===== src/rtl/agc_loop_ctrl.sv =====
`default_nettype none
// ============================================================================
// Module  : agc_loop_ctrl
// Brief   : Closed-loop AGC controller. Gathers per-window abs/gt/lt
//           statistics and drives scale/offset updates into the AGC DSP.
// Revision: 1.0 - initial release
// ============================================================================
module agc_loop_ctrl #(
  parameter int WINDOW_LOG2    = 10,
  parameter int ABS_BITS       = 4,
  parameter int TARGET_ABS_SUM = 3276,
  parameter int SCALE_INIT     = 4096,
  parameter int SCALE_MIN      = 256,
  parameter int SCALE_MAX      = 131071,
  parameter int SCALE_SHIFT    = 4,
  parameter int OFFSET_SHIFT   = 2
) (
  input  logic                clk_i,
  input  logic                rst_i,
  input  logic                en_i,
  input  logic                freeze_i,
  input  logic [ABS_BITS-1:0] abs_i,
  input  logic                gt_i,
  input  logic                lt_i,
  output logic [16:0]         scale_o,
  output logic [15:0]         offset_o,
  output logic                ce_scale_o,
  output logic                ce_offset_o,
  output logic                apply_o,
  output logic                done_o
);

  localparam int SUM_W = ABS_BITS + WINDOW_LOG2;
  localparam int CNT_W = WINDOW_LOG2 + 1;
  localparam logic signed [31:0] C_TARGET = TARGET_ABS_SUM;
  localparam logic signed [31:0] C_SMIN   = SCALE_MIN;
  localparam logic signed [31:0] C_SMAX   = SCALE_MAX;
  localparam logic [16:0]        C_SINIT  = SCALE_INIT;

  typedef enum logic [1:0] {
    ST_ACCUM   = 2'd0,
    ST_COMPUTE = 2'd1,
    ST_LOAD    = 2'd2,
    ST_APPLY   = 2'd3
  } state_t;

  state_t state_q, state_d;

  logic [SUM_W-1:0]       abs_sum_q, abs_sum_d, snap_abs_q, snap_abs_d;
  logic [CNT_W-1:0]       gt_cnt_q, gt_cnt_d, lt_cnt_q, lt_cnt_d;
  logic [CNT_W-1:0]       snap_gt_q, snap_gt_d, snap_lt_q, snap_lt_d;
  logic [WINDOW_LOG2-1:0] win_cnt_q, win_cnt_d;
  logic [16:0]            scale_q, scale_d;
  logic [15:0]            offset_q, offset_d;
  logic                   ce_q, ce_d, apply_q, apply_d, done_q, done_d;

  logic                   w_terminal;
  logic signed [31:0]     w_err, w_s, w_d, w_o;

  assign w_terminal = en_i && (win_cnt_q == '1);

  // Statistics run independently of the FSM so no sample is ever lost.
  always_comb begin
    abs_sum_d  = abs_sum_q;
    gt_cnt_d   = gt_cnt_q;
    lt_cnt_d   = lt_cnt_q;
    win_cnt_d  = win_cnt_q;
    snap_abs_d = snap_abs_q;
    snap_gt_d  = snap_gt_q;
    snap_lt_d  = snap_lt_q;
    if (en_i) begin
      win_cnt_d = win_cnt_q + WINDOW_LOG2'(1);
      if (w_terminal) begin
        snap_abs_d = abs_sum_q + SUM_W'(abs_i);
        snap_gt_d  = gt_cnt_q + CNT_W'(gt_i);
        snap_lt_d  = lt_cnt_q + CNT_W'(lt_i);
        abs_sum_d  = '0;
        gt_cnt_d   = '0;
        lt_cnt_d   = '0;
      end else begin
        abs_sum_d = abs_sum_q + SUM_W'(abs_i);
        gt_cnt_d  = gt_cnt_q + CNT_W'(gt_i);
        lt_cnt_d  = lt_cnt_q + CNT_W'(lt_i);
      end
    end
  end

  always_comb begin
    state_d = state_q;
    case (state_q)
      ST_ACCUM:   if (w_terminal) state_d = ST_COMPUTE;
      ST_COMPUTE: state_d = ST_LOAD;
      ST_LOAD:    state_d = ST_APPLY;
      ST_APPLY:   state_d = ST_ACCUM;
      default:    state_d = ST_ACCUM;
    endcase
  end

  always_comb begin
    done_d  = w_terminal;
    ce_d    = (state_q == ST_COMPUTE) && !freeze_i;
    apply_d = ce_q;

    w_err = C_TARGET - $signed({{(32-SUM_W){1'b0}}, snap_abs_q});
    w_s   = $signed({15'd0, scale_q}) + (w_err >>> SCALE_SHIFT);
    w_d   = $signed({{(32-CNT_W){1'b0}}, snap_gt_q})
          - $signed({{(32-CNT_W){1'b0}}, snap_lt_q});
    w_o   = $signed({{16{offset_q[15]}}, offset_q}) - (w_d >>> OFFSET_SHIFT);

    scale_d  = scale_q;
    offset_d = offset_q;
    if (ce_d) begin
      if (w_s < C_SMIN)      scale_d = C_SMIN[16:0];
      else if (w_s > C_SMAX) scale_d = C_SMAX[16:0];
      else                   scale_d = 17'(w_s);

      if (w_o > 32'sd32767)       offset_d = 16'h7FFF;
      else if (w_o < -32'sd32768) offset_d = 16'h8000;
      else                        offset_d = 16'(w_o);
    end
  end

  always_ff @(posedge clk_i or posedge rst_i) begin
    if (rst_i) begin
      state_q    <= ST_ACCUM;
      abs_sum_q  <= '0;
      gt_cnt_q   <= '0;
      lt_cnt_q   <= '0;
      win_cnt_q  <= '0;
      snap_abs_q <= '0;
      snap_gt_q  <= '0;
      snap_lt_q  <= '0;
      scale_q    <= C_SINIT;
      offset_q   <= '0;
      ce_q       <= 1'b0;
      apply_q    <= 1'b0;
      done_q     <= 1'b0;
    end else begin
      state_q    <= state_d;
      abs_sum_q  <= abs_sum_d;
      gt_cnt_q   <= gt_cnt_d;
      lt_cnt_q   <= lt_cnt_d;
      win_cnt_q  <= win_cnt_d;
      snap_abs_q <= snap_abs_d;
      snap_gt_q  <= snap_gt_d;
      snap_lt_q  <= snap_lt_d;
      scale_q    <= scale_d;
      offset_q   <= offset_d;
      ce_q       <= ce_d;
      apply_q    <= apply_d;
      done_q     <= done_d;
    end
  end

  assign scale_o     = scale_q;
  assign offset_o    = offset_q;
  assign ce_scale_o  = ce_q;
  assign ce_offset_o = ce_q;
  assign apply_o     = apply_q;
  assign done_o      = done_q;

endmodule
`default_nettype wire


===== config.mk =====
export PLATFORM = asap7
export DESIGN_NAME = agc_loop_ctrl
export DESIGN_NICKNAME = d
export VERILOG_FILES = /design/src/rtl/agc_loop_ctrl.sv
export SDC_FILE = /design/constraint.sdc
export NUM_CORES = 1
export LEC_CHECK = 0
export BUFFER_PORTS_ARGS = -buffer_cell BUFx2_ASAP7_75t_R
export CORE_ASPECT_RATIO = 1.25
export CORE_MARGIN = 0.75
export CORE_UTILIZATION = 50
export CORNER = TC
export CTS_BUF_LIST = BUFx2_ASAP7_75t_R
export CTS_CLUSTER_DIAMETER = 5
export DETAILED_ROUTE_END_ITERATION = 7
export PLACE_DENSITY = 0.69
export SYNTH_ARGS = -nofsm -noshare
export SYNTH_HDL_FRONTEND = slang
export SYNTH_SLANG_ARGS = --single-unit

===== constraint.sdc =====
# times in ps, capacitances in fF
create_clock -name clk_i -period 925 [get_ports clk_i]
set_clock_uncertainty 5 [all_clocks]
set_input_delay 185 -clock clk_i [delete_from_list [all_inputs] [get_ports clk_i]]
set_output_delay 185 -clock clk_i [all_outputs]
set_load 1 [all_outputs]

# Yosys cells after proc, flatten, opt, wreduce, memory -nomap -nowiden
# Index checks and enable logic that the tools add are counted.
[word_totals]
ram_bits = 0
mem_count = 0
mem_bits_ro = 0
wordCells = 44
latchBits = 0
regBits = 120
in_bits = 10
output_inout_bits = 37
[op_classes]
muxes = 9
n_eq_ne = 5
n_mul = 0
shifts = 0
n_lt_le_gt_ge = 4
n_div = 0
reduce_logical = 5
n_bitwise = 0
addsub = 8
[op_table]
columns = ["cell", "n"]
rows = [
  ["two-way mux 17 bit", 2],
  ["two-way mux 16 bit", 2],
  ["adder 11 x 1 -> 11 bit", 2],
  ["two-way mux 11 bit", 2],
  ["adder 18 x 11 -> 19 bit", 1],
  ["greater-than comparator 19 x 18 -> 1 bit, second input constant", 1],
  ["less-than comparator 19 x 10 -> 1 bit, second input constant", 1],
  ["greater-than comparator 17 x 16 -> 1 bit, second input constant", 1],
  ["less-than comparator 17 x 16 -> 1 bit, second input constant", 1],
  ["subtractor 16 x 10 -> 17 bit", 1],
  ["subtractor 12 x 14 -> 15 bit, first input constant", 1],
  ["adder 14 x 4 -> 14 bit", 1],
  ["two-way mux 14 bit", 1],
  ["subtractor 11 x 11 -> 12 bit", 1],
  ["adder 10 x 1 -> 10 bit, second input constant", 1],
  ["== test 10 bit, second input constant", 1],
  ["one-hot mux 2 bit (4 select lines)", 1],
  ["== test 2 bit, second input constant", 2],
  ["== test 2 x 1 -> 1 bit, second input constant", 1],
  ["logical AND 1 bit", 2],
  ["zero test 2 bit", 1],
  ["two-way mux 2 bit", 1],
  ["!= test 2 bit, second input constant", 1],
  ["AND reduction 2 bit", 1],
  ["zero test 1 bit", 1],
]

# Depth between registers and ports, before layout
# Gate-level depths: netlist (run 1).
[logic_depth]
depth_word = 5
depth_mapped = 21
depth_no_buf = 19

# Least setup slack after synthesis (run 1)
# OpenSTA, ideal clock, no wires.
[synth_path]
path_type = "flip-flop to flip-flop"
startpoint = "register snap_lt_q[2]"
endpoint = "register offset_q[6], in the netlist offset_o[6]"
path_slack_ps = 248.3
stages_incl_launch_ff = 21
t_arrival_ps = 663.3
n_path_buf = 2
path_cell_list = "DFFASRHQNx1 > INVx1 > OA211x2 > AOI211x1 > XNOR2x2 > FAx1 > INVx1 > FAx1 > INVx1 > AND4x1 > AO32x1 > OR4x1 > AO221x1 > AND5x1 > OA21x2 > AO21x1 > BUFx3 > AOI21x1 > BUFx4f > OA21x2 > AOI21x1"
[synth_between]
elab_chain_len = 5
[synth_lines]
columns = ["item", "line", "rtl"]
rows = [
  ["start, declared", "51", "logic [CNT_W-1:0] snap_gt_q, snap_gt_d, snap_lt_q, snap_lt_d;"],
  ["start signal, assigned", "146", "snap_lt_q <= snap_lt_d;"],
  ["subtractor 11 x 11 -> 12 bit *", "107", "- $signed({{(32-CNT_W){1'b0}}, snap_lt_q});"],
  ["subtractor 16 x 10 -> 17 bit *", "108", "w_o = $signed({{16{offset_q[15]}}, offset_q}) - (w_d >>> OFFSET_SHIFT);"],
  ["less-than comparator 17 x 16 -> 1 bit", "118", "else if (w_o < -32'sd32768) offset_d = 16'h8000;"],
  ["two-way mux 16 bit", "118", ""],
  ["two-way mux 16 bit *", "117", "if (w_o > 32'sd32767) offset_d = 16'h7FFF;"],
  ["end signal, assigned", "148", "offset_q <= offset_d;"],
  ["end, declared", "54", "logic [15:0] offset_q, offset_d;"],
]
# Mark *: on every way between the ends. The rest lies on a longest branch, timed or not.
# A chain may end at the register's enable or synchronous reset.

# Worst setup path after layout (run 1)
[layout_path]
startpoint = "register snap_lt_q[2]"
endpoint = "register offset_q[14], in the netlist offset_o[14]"
# The elaborated chain is that of the path after synthesis.

==> impl_metrics.py, run 1 <==
metrics = {
    "outcome": {
        "outcome": "complete, no violations",
    },
    "global_route": {
        "grtUsageTotal_pct": 9.62,
        "grt_max_degree": 74,
        "overflow": 0,
        "grt_pass1_vias": 9448,
        "grt_pass1_wl_um": 4480,
    },
    "clocking": {
        "clock_latency_ps": 88,
        "cts_resized": 0,
        "htreeDepth": 4,
        "cts_buffer_depth": 2,
        "clkTransAtPathRegs_ps": 43,
        "cts_setup_buffers": 0,
        "cts_root_buf": "BUFx2",
        "cts_made_buffers": 17,
        "cts_hold_buf": 0,
        "cts_tree": "done",
        "clock_sinks": 120,
    },
    "place": {
        "dpl.cell_count": 1353,
        "place.gp.congestion": 0.540,
        "io_buffers": 46,
        "place_area_um2": 153,
        "hpwl_um": 2000,
    },
    "power": {
        "p_sw_uw": 528,
        "p_comb_share_pct": 63.7,
        "pwr-share-seq_pct": 27.7,
        "leakagePower_uw": 0.108,
        "pwr-share-clk_pct": 8.5,
        "p_int_uw": 635,
        "p_per_area_mw_per_mm2": 7420,
        "swShare_pct": 45.4,
        "ir_worst_vdd_v": 0.00248,
    },
    "timing": {
        "hold_violations": 0,
        "setup_viol": 0,
        "layout_min_cycle_time_ps": 767,
        "max_slew.worst_pin.slew_ps": 232,
        "period_share_pct": 82.9,
        "fin_tns_setup_ps": 0,
        "rsz0062_at_grt": "no",
        "max_freq_ghz": 1.30,
        "max-slew-margin-rel_pct": 27.4,
        "slew_viol_final": 0,
    },
    "worst_setup_path": {
        "path_class": "reg2reg",
        "cp_cell_sequence": "INVx1, OA211x2, AOI211x1, XNOR2x2, FAx1, INVx1, FAx1, INVx1, AND4x1, AO32x1, OR4x1, AO221x1, AND5x1, OA21x2, AO21x1, AOI21x1, AND4x1, NOR3x1",
        "critPathArrivalTime_ps": 844,
        "path_common_cell": "INVx1",
        "path_buf_inv": 3,
        "slowest_stage": "AOI21x1",
        "cp_slowest_stage_delay_ps": 89,
        "cp-end-kind": "flop",
        "cp_max_fo": 18,
        "cp.required_ps": 1002,
        "cp-start-kind": "flop",
        "critical-path-top-delay-family": "compound AO/OA/AOI/OAI gates",
    },
    "floorplan": {
        "die_height_um": 20.6,
        "fp.dieW_um": 16.8,
        "ios": 47,
        "num_rows": 70,
        "die-area_um2": 345,
        "core_um2": 288,
        "start_util_pct": 50.6,
    },
    "routing": {
        "via_count": 10300,
        "drtIter0Drc": 263,
        "viasPerCell": 7.44,
        "drc": 0,
        "drtPass1Iterations": 3,
        "antenna_left": 0,
        "wirelength_um": 2710,
        "wl_per_cell_um": 1.96,
    },
    "hold_path": {
        "hold_class": "reg2reg",
    },
    "finish": {
        "stdcell_area_um2": 157,
        "nets": 1248,
        "area_growth_pct": 7.55,
        "fin_cells": 1385,
        "fin_util_pct": 54.5,
        "insertedDiodeCount": 0,
        "drive_gt1_share_pct": 28.9,
    },
    "logic_synthesis": {
        "ys_seq_area_share_pct": 31.2,
        "syn_area_um2": 146,
        "yosys.area.top_type": "DFFASRHQNx1",
        "synth_seq_cells": 120,
        "synthFlopType": "DFFASRHQNx1",
        "synthCells": 1116,
        "ys_async_sr_fraction_pct": 100,
        "yosys_warnings": 1,
        "synth.avg_cell_area_um2": 0.131,
        "yosys-top-cells-count": "120 x DFFASRHQNx1, 115 x AO21x1, 99 x INVx1",
        "synth.most_common_cell": "DFFASRHQNx1",
        "ys_types": 43,
        "yosysTopAreaCellShare_pct": 31.2,
        "synthTopCellsByArea": "DFFASRHQNx1 31%, AO21x1 6.9%, XNOR2x2 5.9%, OAI21x1 5.8%, OA21x2 4.6%",
    },
    "flow_run": {
        "max_cap_violations": 0,
    },
}
stage by stage:
step	total power (uW)	setup WS [ps]	hold slack (ps)
after global routing	1210	122	48.0
after floorplan	1000	248	48.2
after global placement	1060	179	47.5
after detailed placement	1070	166	47.5
after CTS	1170	157	45.2
final	1160	158	44.8
cells in the final DEF (no fill, tap or decap), types with 7 or more instances in the layout:
master | Yosys | layout
DFFASRHQNx1 | 120 | 120
TIEHIx1 | 1 | 120
AO21x1 | 115 | 115
INVx1 | 99 | 97
OAI21x1 | 72 | 72
OR3x1 | 69 | 69
AND2x2 | 66 | 66
OA21x2 | 65 | 65
BUFx2 | 64 | 64
NAND2x1 | 58 | 58
AND3x1 | 56 | 56
XNOR2x2 | 54 | 54
NOR2x1 | 30 | 30
OA211x2 | 26 | 26
OR2x2 | 18 | 18
AOI21x1 | 18 | 18
OR4x1 | 18 | 18
XOR2x2 | 15 | 15
OAI22x1 | 14 | 14
AO32x1 | 13 | 13
AOI22x1 | 13 | 13
AND4x1 | 12 | 12
NOR3x1 | 12 | 12
AO22x1 | 8 | 8
AND5x1 | 8 | 8
AOI211x1 | 7 | 7
AO221x1 | 7 | 7
MAJx2 | 7 | 7
area by class of cell:
| cell class | count | area [um^2] |
|---|---|---|
| fillers | 1602 | 131 |
| multi-input cells | 819 | 89.9 |
| flip-flops and latches | 120 | 45.5 |
| tie cells | 120 | 5.25 |
| inverters | 101 | 4.49 |
| well taps | 140 | 4.08 |
| repair buffers | 53 | 4.02 |
| clock inverters | 14 | 2.26 |
| clock buffers | 18 | 1.31 |
cell families after synthesis:
| kind of cell | Yosys count | synth area share [%] |
|---|---|---|
| flip-flops | 120 | 31.2 |
| adder cells (fa/ha/maj) | 13 | 1.47 |
| AND/OR/NAND/NOR | 356 | 22.7 |
| AO/OA/AOI/OAI | 380 | 29.7 |
| XOR/XNOR | 70 | 7.71 |
| buffers and inverters | 176 | 7.11 |
| other | 1 | 0.0300 |
routing by layer:
layer,wire length [um],track usage (%),vias up,share of wire (%)
M7,0,0,-,0
M2,1010,21.7,5798,37
M5,37,1.72,0,1.4
M4,176,1.99,40,6.5
M6,0,0,0,0
M1,-,-,4041,-
M3,1490,21.1,432,55
power by group through the flow:
| stage | sequential, uW | clock, uW | combinational, uW |
|---|---|---|---|
| after floorplan | 283 | 0 | 722 |
| after global placement | 327 | 0 | 733 |
| after detailed placement | 329 | 0 | 740 |
| after CTS | 323 | 102 | 741 |
| after global routing | 330 | 107 | 777 |
| final | 323 | 99.3 | 741 |
state kept, by name, summed over array words and instances, names as in the netlist, 2 cells and up:
| signal | flops |
|---|---|
| lt_cnt_q | 11 |
| state_q | 2 |
| snap_gt_q | 11 |
| offset_o | 16 |
| win_cnt_q | 10 |
| snap_abs_q | 14 |
| snap_lt_q | 11 |
| abs_sum_q | 14 |
| scale_o | 17 |
| gt_cnt_q | 11 |
worst paths after layout:
| kind | from | cells after the start | slack (ps) | end |
|---|---|---|---|---|
| worst max register to register | snap_lt_q[2]$_DFFE_PP0P_ | 18 | 158 | offset_o[14]$_DFFE_PP0P_ |
| worst max-delay path | snap_lt_q[2]$_DFFE_PP0P_ | 18 | 158 | offset_o[14]$_DFFE_PP0P_ |
| worst min-delay path | ce_offset_o$_DFF_PP0_ | 1 | 45 | apply_o$_DFF_PP0_ |
| min in group asynchronous | rst_i | 2 | 137 | offset_o[10]$_DFFE_PP0P_ |
| worst min register to register | ce_offset_o$_DFF_PP0_ | 1 | 45 | apply_o$_DFF_PP0_ |
| max in group asynchronous | rst_i | 3 | 600 | lt_cnt_q[0]$_DFFE_PP0P_ |
Note: power is estimated with default switching activity, not from simulation.
==> run 2, diff against run 1 <==
ABC_AREA = 1   (was not set)
PLACE_DENSITY = 0.72   (was 0.69)
clock period = 665 ps   (was 925 ps; I/O delays follow)
==> run 2 against run 1 <==
- clock power rose by 18%
- via count fell by 17%
- final area down 5.3%
==> impl_metrics.py, run 2 <==
metrics = {
    "routing": {
        "antenna_left": 0,
        "wirelength_um": 2230,
        "drt-m2-wl_um": 874,
        "drtIter0Drc": 167,
        "drc": 0,
        "drtPass1Iterations": 4,
        "viasPerCell": 6.39,
        "wl_m4_um": 101,
        "wl_per_cell_um": 1.66,
        "via_count": 8590,
        "wl_m3_um": 1220,
    },
    "worst_setup_path": {
        "cp_cell_sequence": "NAND2x1, AOI21x1, AOI21x1, BUFx3, NOR2x2, OAI21x1, NAND2x2, INVx1, NAND2x2, NOR2x2, NAND2x2, AOI21x1, NAND2x1, AOI21x1, NOR2x2, NAND3x1, OAI21x1, OAI21x1",
        "cp_max_fo": 16,
        "path_common_cell": "AOI21x1",
        "cp-end-kind": "flop",
        "slowest_stage": "DFFASRHQNx1",
        "path_class": "reg2reg",
        "cp-start-kind": "flop",
        "cp_slowest_stage_delay_ps": 82,
        "cp.required_ps": 719,
        "path_buf_inv": 2,
        "critPathArrivalTime_ps": 643,
        "critical-path-top-delay-family": "compound AO/OA/AOI/OAI gates",
    },
    "floorplan": {
        "fp.dieW_um": 16.2,
        "start_util_pct": 51.0,
        "ios": 47,
        "core_um2": 266,
        "die_height_um": 19.9,
        "die-area_um2": 323,
        "num_rows": 67,
    },
    "power": {
        "swShare_pct": 47.0,
        "pwr-share-clk_pct": 10.9,
        "p_sw_uw": 503,
        "p_int_uw": 567,
        "leakagePower_uw": 0.114,
        "p_comb_share_pct": 61.1,
        "p_per_area_mw_per_mm2": 7210,
        "pwr-share-seq_pct": 28.0,
        "ir_worst_vdd_v": 0.00227,
    },
    "clocking": {
        "cts_hold_buf": 0,
        "htreeDepth": 4,
        "cts_tree": "done",
        "clock_latency_ps": 82,
        "cts_root_buf": "BUFx2",
        "clkTransAtPathRegs_ps": 35,
        "cts_resized": 0,
        "cts_buffer_depth": 2,
        "cts_setup_buffers": 0,
        "clock_sinks": 120,
        "cts_made_buffers": 17,
    },
    "timing": {
        "layout_min_cycle_time_ps": 589,
        "setup_viol": 0,
        "hold_violations": 0,
        "fin_tns_setup_ps": 0,
        "max_slew.worst_pin.slew_ps": 222,
        "max_freq_ghz": 1.70,
        "slew_viol_final": 0,
        "period_share_pct": 88.6,
        "rsz0062_at_grt": "no",
        "max-slew-margin-rel_pct": 30.6,
    },
    "global_route": {
        "grtUsageTotal_pct": 8.83,
        "grt_max_degree": 72,
        "grt_pass1_wl_um": 3730,
        "grt_pass1_vias": 8018,
        "overflow": 0,
    },
    "logic_synthesis": {
        "yosys-top-cells-count": "180 x INVx1, 120 x DFFASRHQNx1, 117 x NOR2x1",
        "ys_types": 35,
        "yosys_warnings": 1,
        "syn_area_um2": 135,
        "synth.avg_cell_area_um2": 0.131,
        "yosys.area.top_type": "DFFASRHQNx1",
        "synthFlopType": "DFFASRHQNx1",
        "synthCells": 1037,
        "synthTopCellsByArea": "DFFASRHQNx1 34%, XOR2x2 11%, NOR2x1 7.6%, NAND2x1 7.5%, OAI21x1 7.1%",
        "synth_seq_cells": 120,
        "ys_async_sr_fraction_pct": 100,
        "ys_seq_area_share_pct": 33.6,
        "yosysTopAreaCellShare_pct": 33.6,
        "synth.most_common_cell": "INVx1",
    },
    "finish": {
        "mostFrequentLayoutCells": "179 x INVx1, 120 x DFFASRHQNx1, 120 x TIEHIx1, 117 x NOR2x1, 116 x NAND2x1",
        "layout_commonest_cell": "INVx1",
        "fin_cells": 1345,
        "area_growth_pct": 9.58,
        "nets": 1214,
        "insertedDiodeCount": 0,
        "largest_reg_flops": 17,
        "drive_gt1_share_pct": 20.7,
    },
    "place": {
        "hpwl_um": 1720,
        "dpl.cell_count": 1313,
        "io_buffers": 46,
        "place.gp.congestion": 0.555,
    },
    "hold_path": {
        "hold_class": "reg2reg",
    },
    "flow_run": {
        "max_cap_violations": 0,
    },
    "outcome": {
        "outcome": "complete, no violations",
    },
}
-- run 2: worst reg2reg max path: cells and delay by family, from the launching register on --
kind	cells	stage delay [ps]
AOI/OAI and AO/OA	7	251
buffers and inverters	2	61
DFF	1	82
and+or+nand+nor	9	168
-- run 2: final cells by class --
type | instances | area (um^2)
tie cells | 120 | 5.25
clock inverters | 11 | 0.729
well taps | 134 | 3.91
clock buffers | 21 | 1.53
flip-flops and latches | 120 | 45.5
repair buffers | 52 | 3.94
fillers | 1472 | 117
multi-input cells | 703 | 79.4
inverters | 184 | 8.14
-- run 2: layer usage --
metal / track usage (%) / part of all wire (%) / vias to the layer above
M1: - / - / 3475
M2: 19.6 / 39 / 4833
M3: 19.4 / 55 / 243
M4: 1.80 / 4.5 / 39
M5: 1.90 / 1.6 / 0
M6: 0 / 0 / 0
M7: 0 / 0 / -
-- run 2: power groups by stage --
stage	clock network [uW]	logic [uW]	registers, uW
floorplan	0	587	299
global placement	0	652	305
CTS	119	658	300
global route	126	688	303
detailed placement	0	656	306
finish	117	653	300
-- run 2: logic make-up after synthesis --
family,Yosys count,share of synthesized area (%)
buf+inv,213,7.73
other cells,1,0.0323
xor+xnor,103,12.2
fa+ha+maj,10,1.29
compound gates,288,23.8
simple gates,302,21.3
flops,120,33.6
-- run 2: path summary, 6_finish.rpt --
kind / start / end / slack, ps / depth (start not counted)
max in group asynchronous: rst_i / snap_abs_q[6]$_DFFE_PP0P_ / 425 / 3
hold / removal: ce_offset_o$_DFF_PP0_ / apply_o$_DFF_PP0_ / 37 / 1
setup / recovery: snap_abs_q[4]$_DFFE_PP0P_ / scale_o[10]$_DFFE_PP0P_ / 76 / 18
setup reg to reg: snap_abs_q[4]$_DFFE_PP0P_ / scale_o[10]$_DFFE_PP0P_ / 76 / 18
hold reg to reg: ce_offset_o$_DFF_PP0_ / apply_o$_DFF_PP0_ / 37 / 1
min in group asynchronous: rst_i / done_o$_DFF_PP0_ / 90 / 2
-- run 2: metrics by stage --
step / total power [uW] / instance area, um^2 / worst slack, ps / hold WS (ps) / utilization [%]
6_report: 1070 / 148 / 75.8 / 37.1 / 55.9
3_5_place_dp: 962 / 146 / 81.7 / 47.1 / 55.0
3_3_place_gp: 957 / 146 / 92.7 / 47.2 / 55.0
5_1_grt: 1120 / 148 / 48.7 / 39.7 / 55.9
2_1_floorplan: 886 / 141 / 70.0 / 48.2 / -
4_1_cts: 1080 / 148 / 73.7 / 38.5 / 55.9
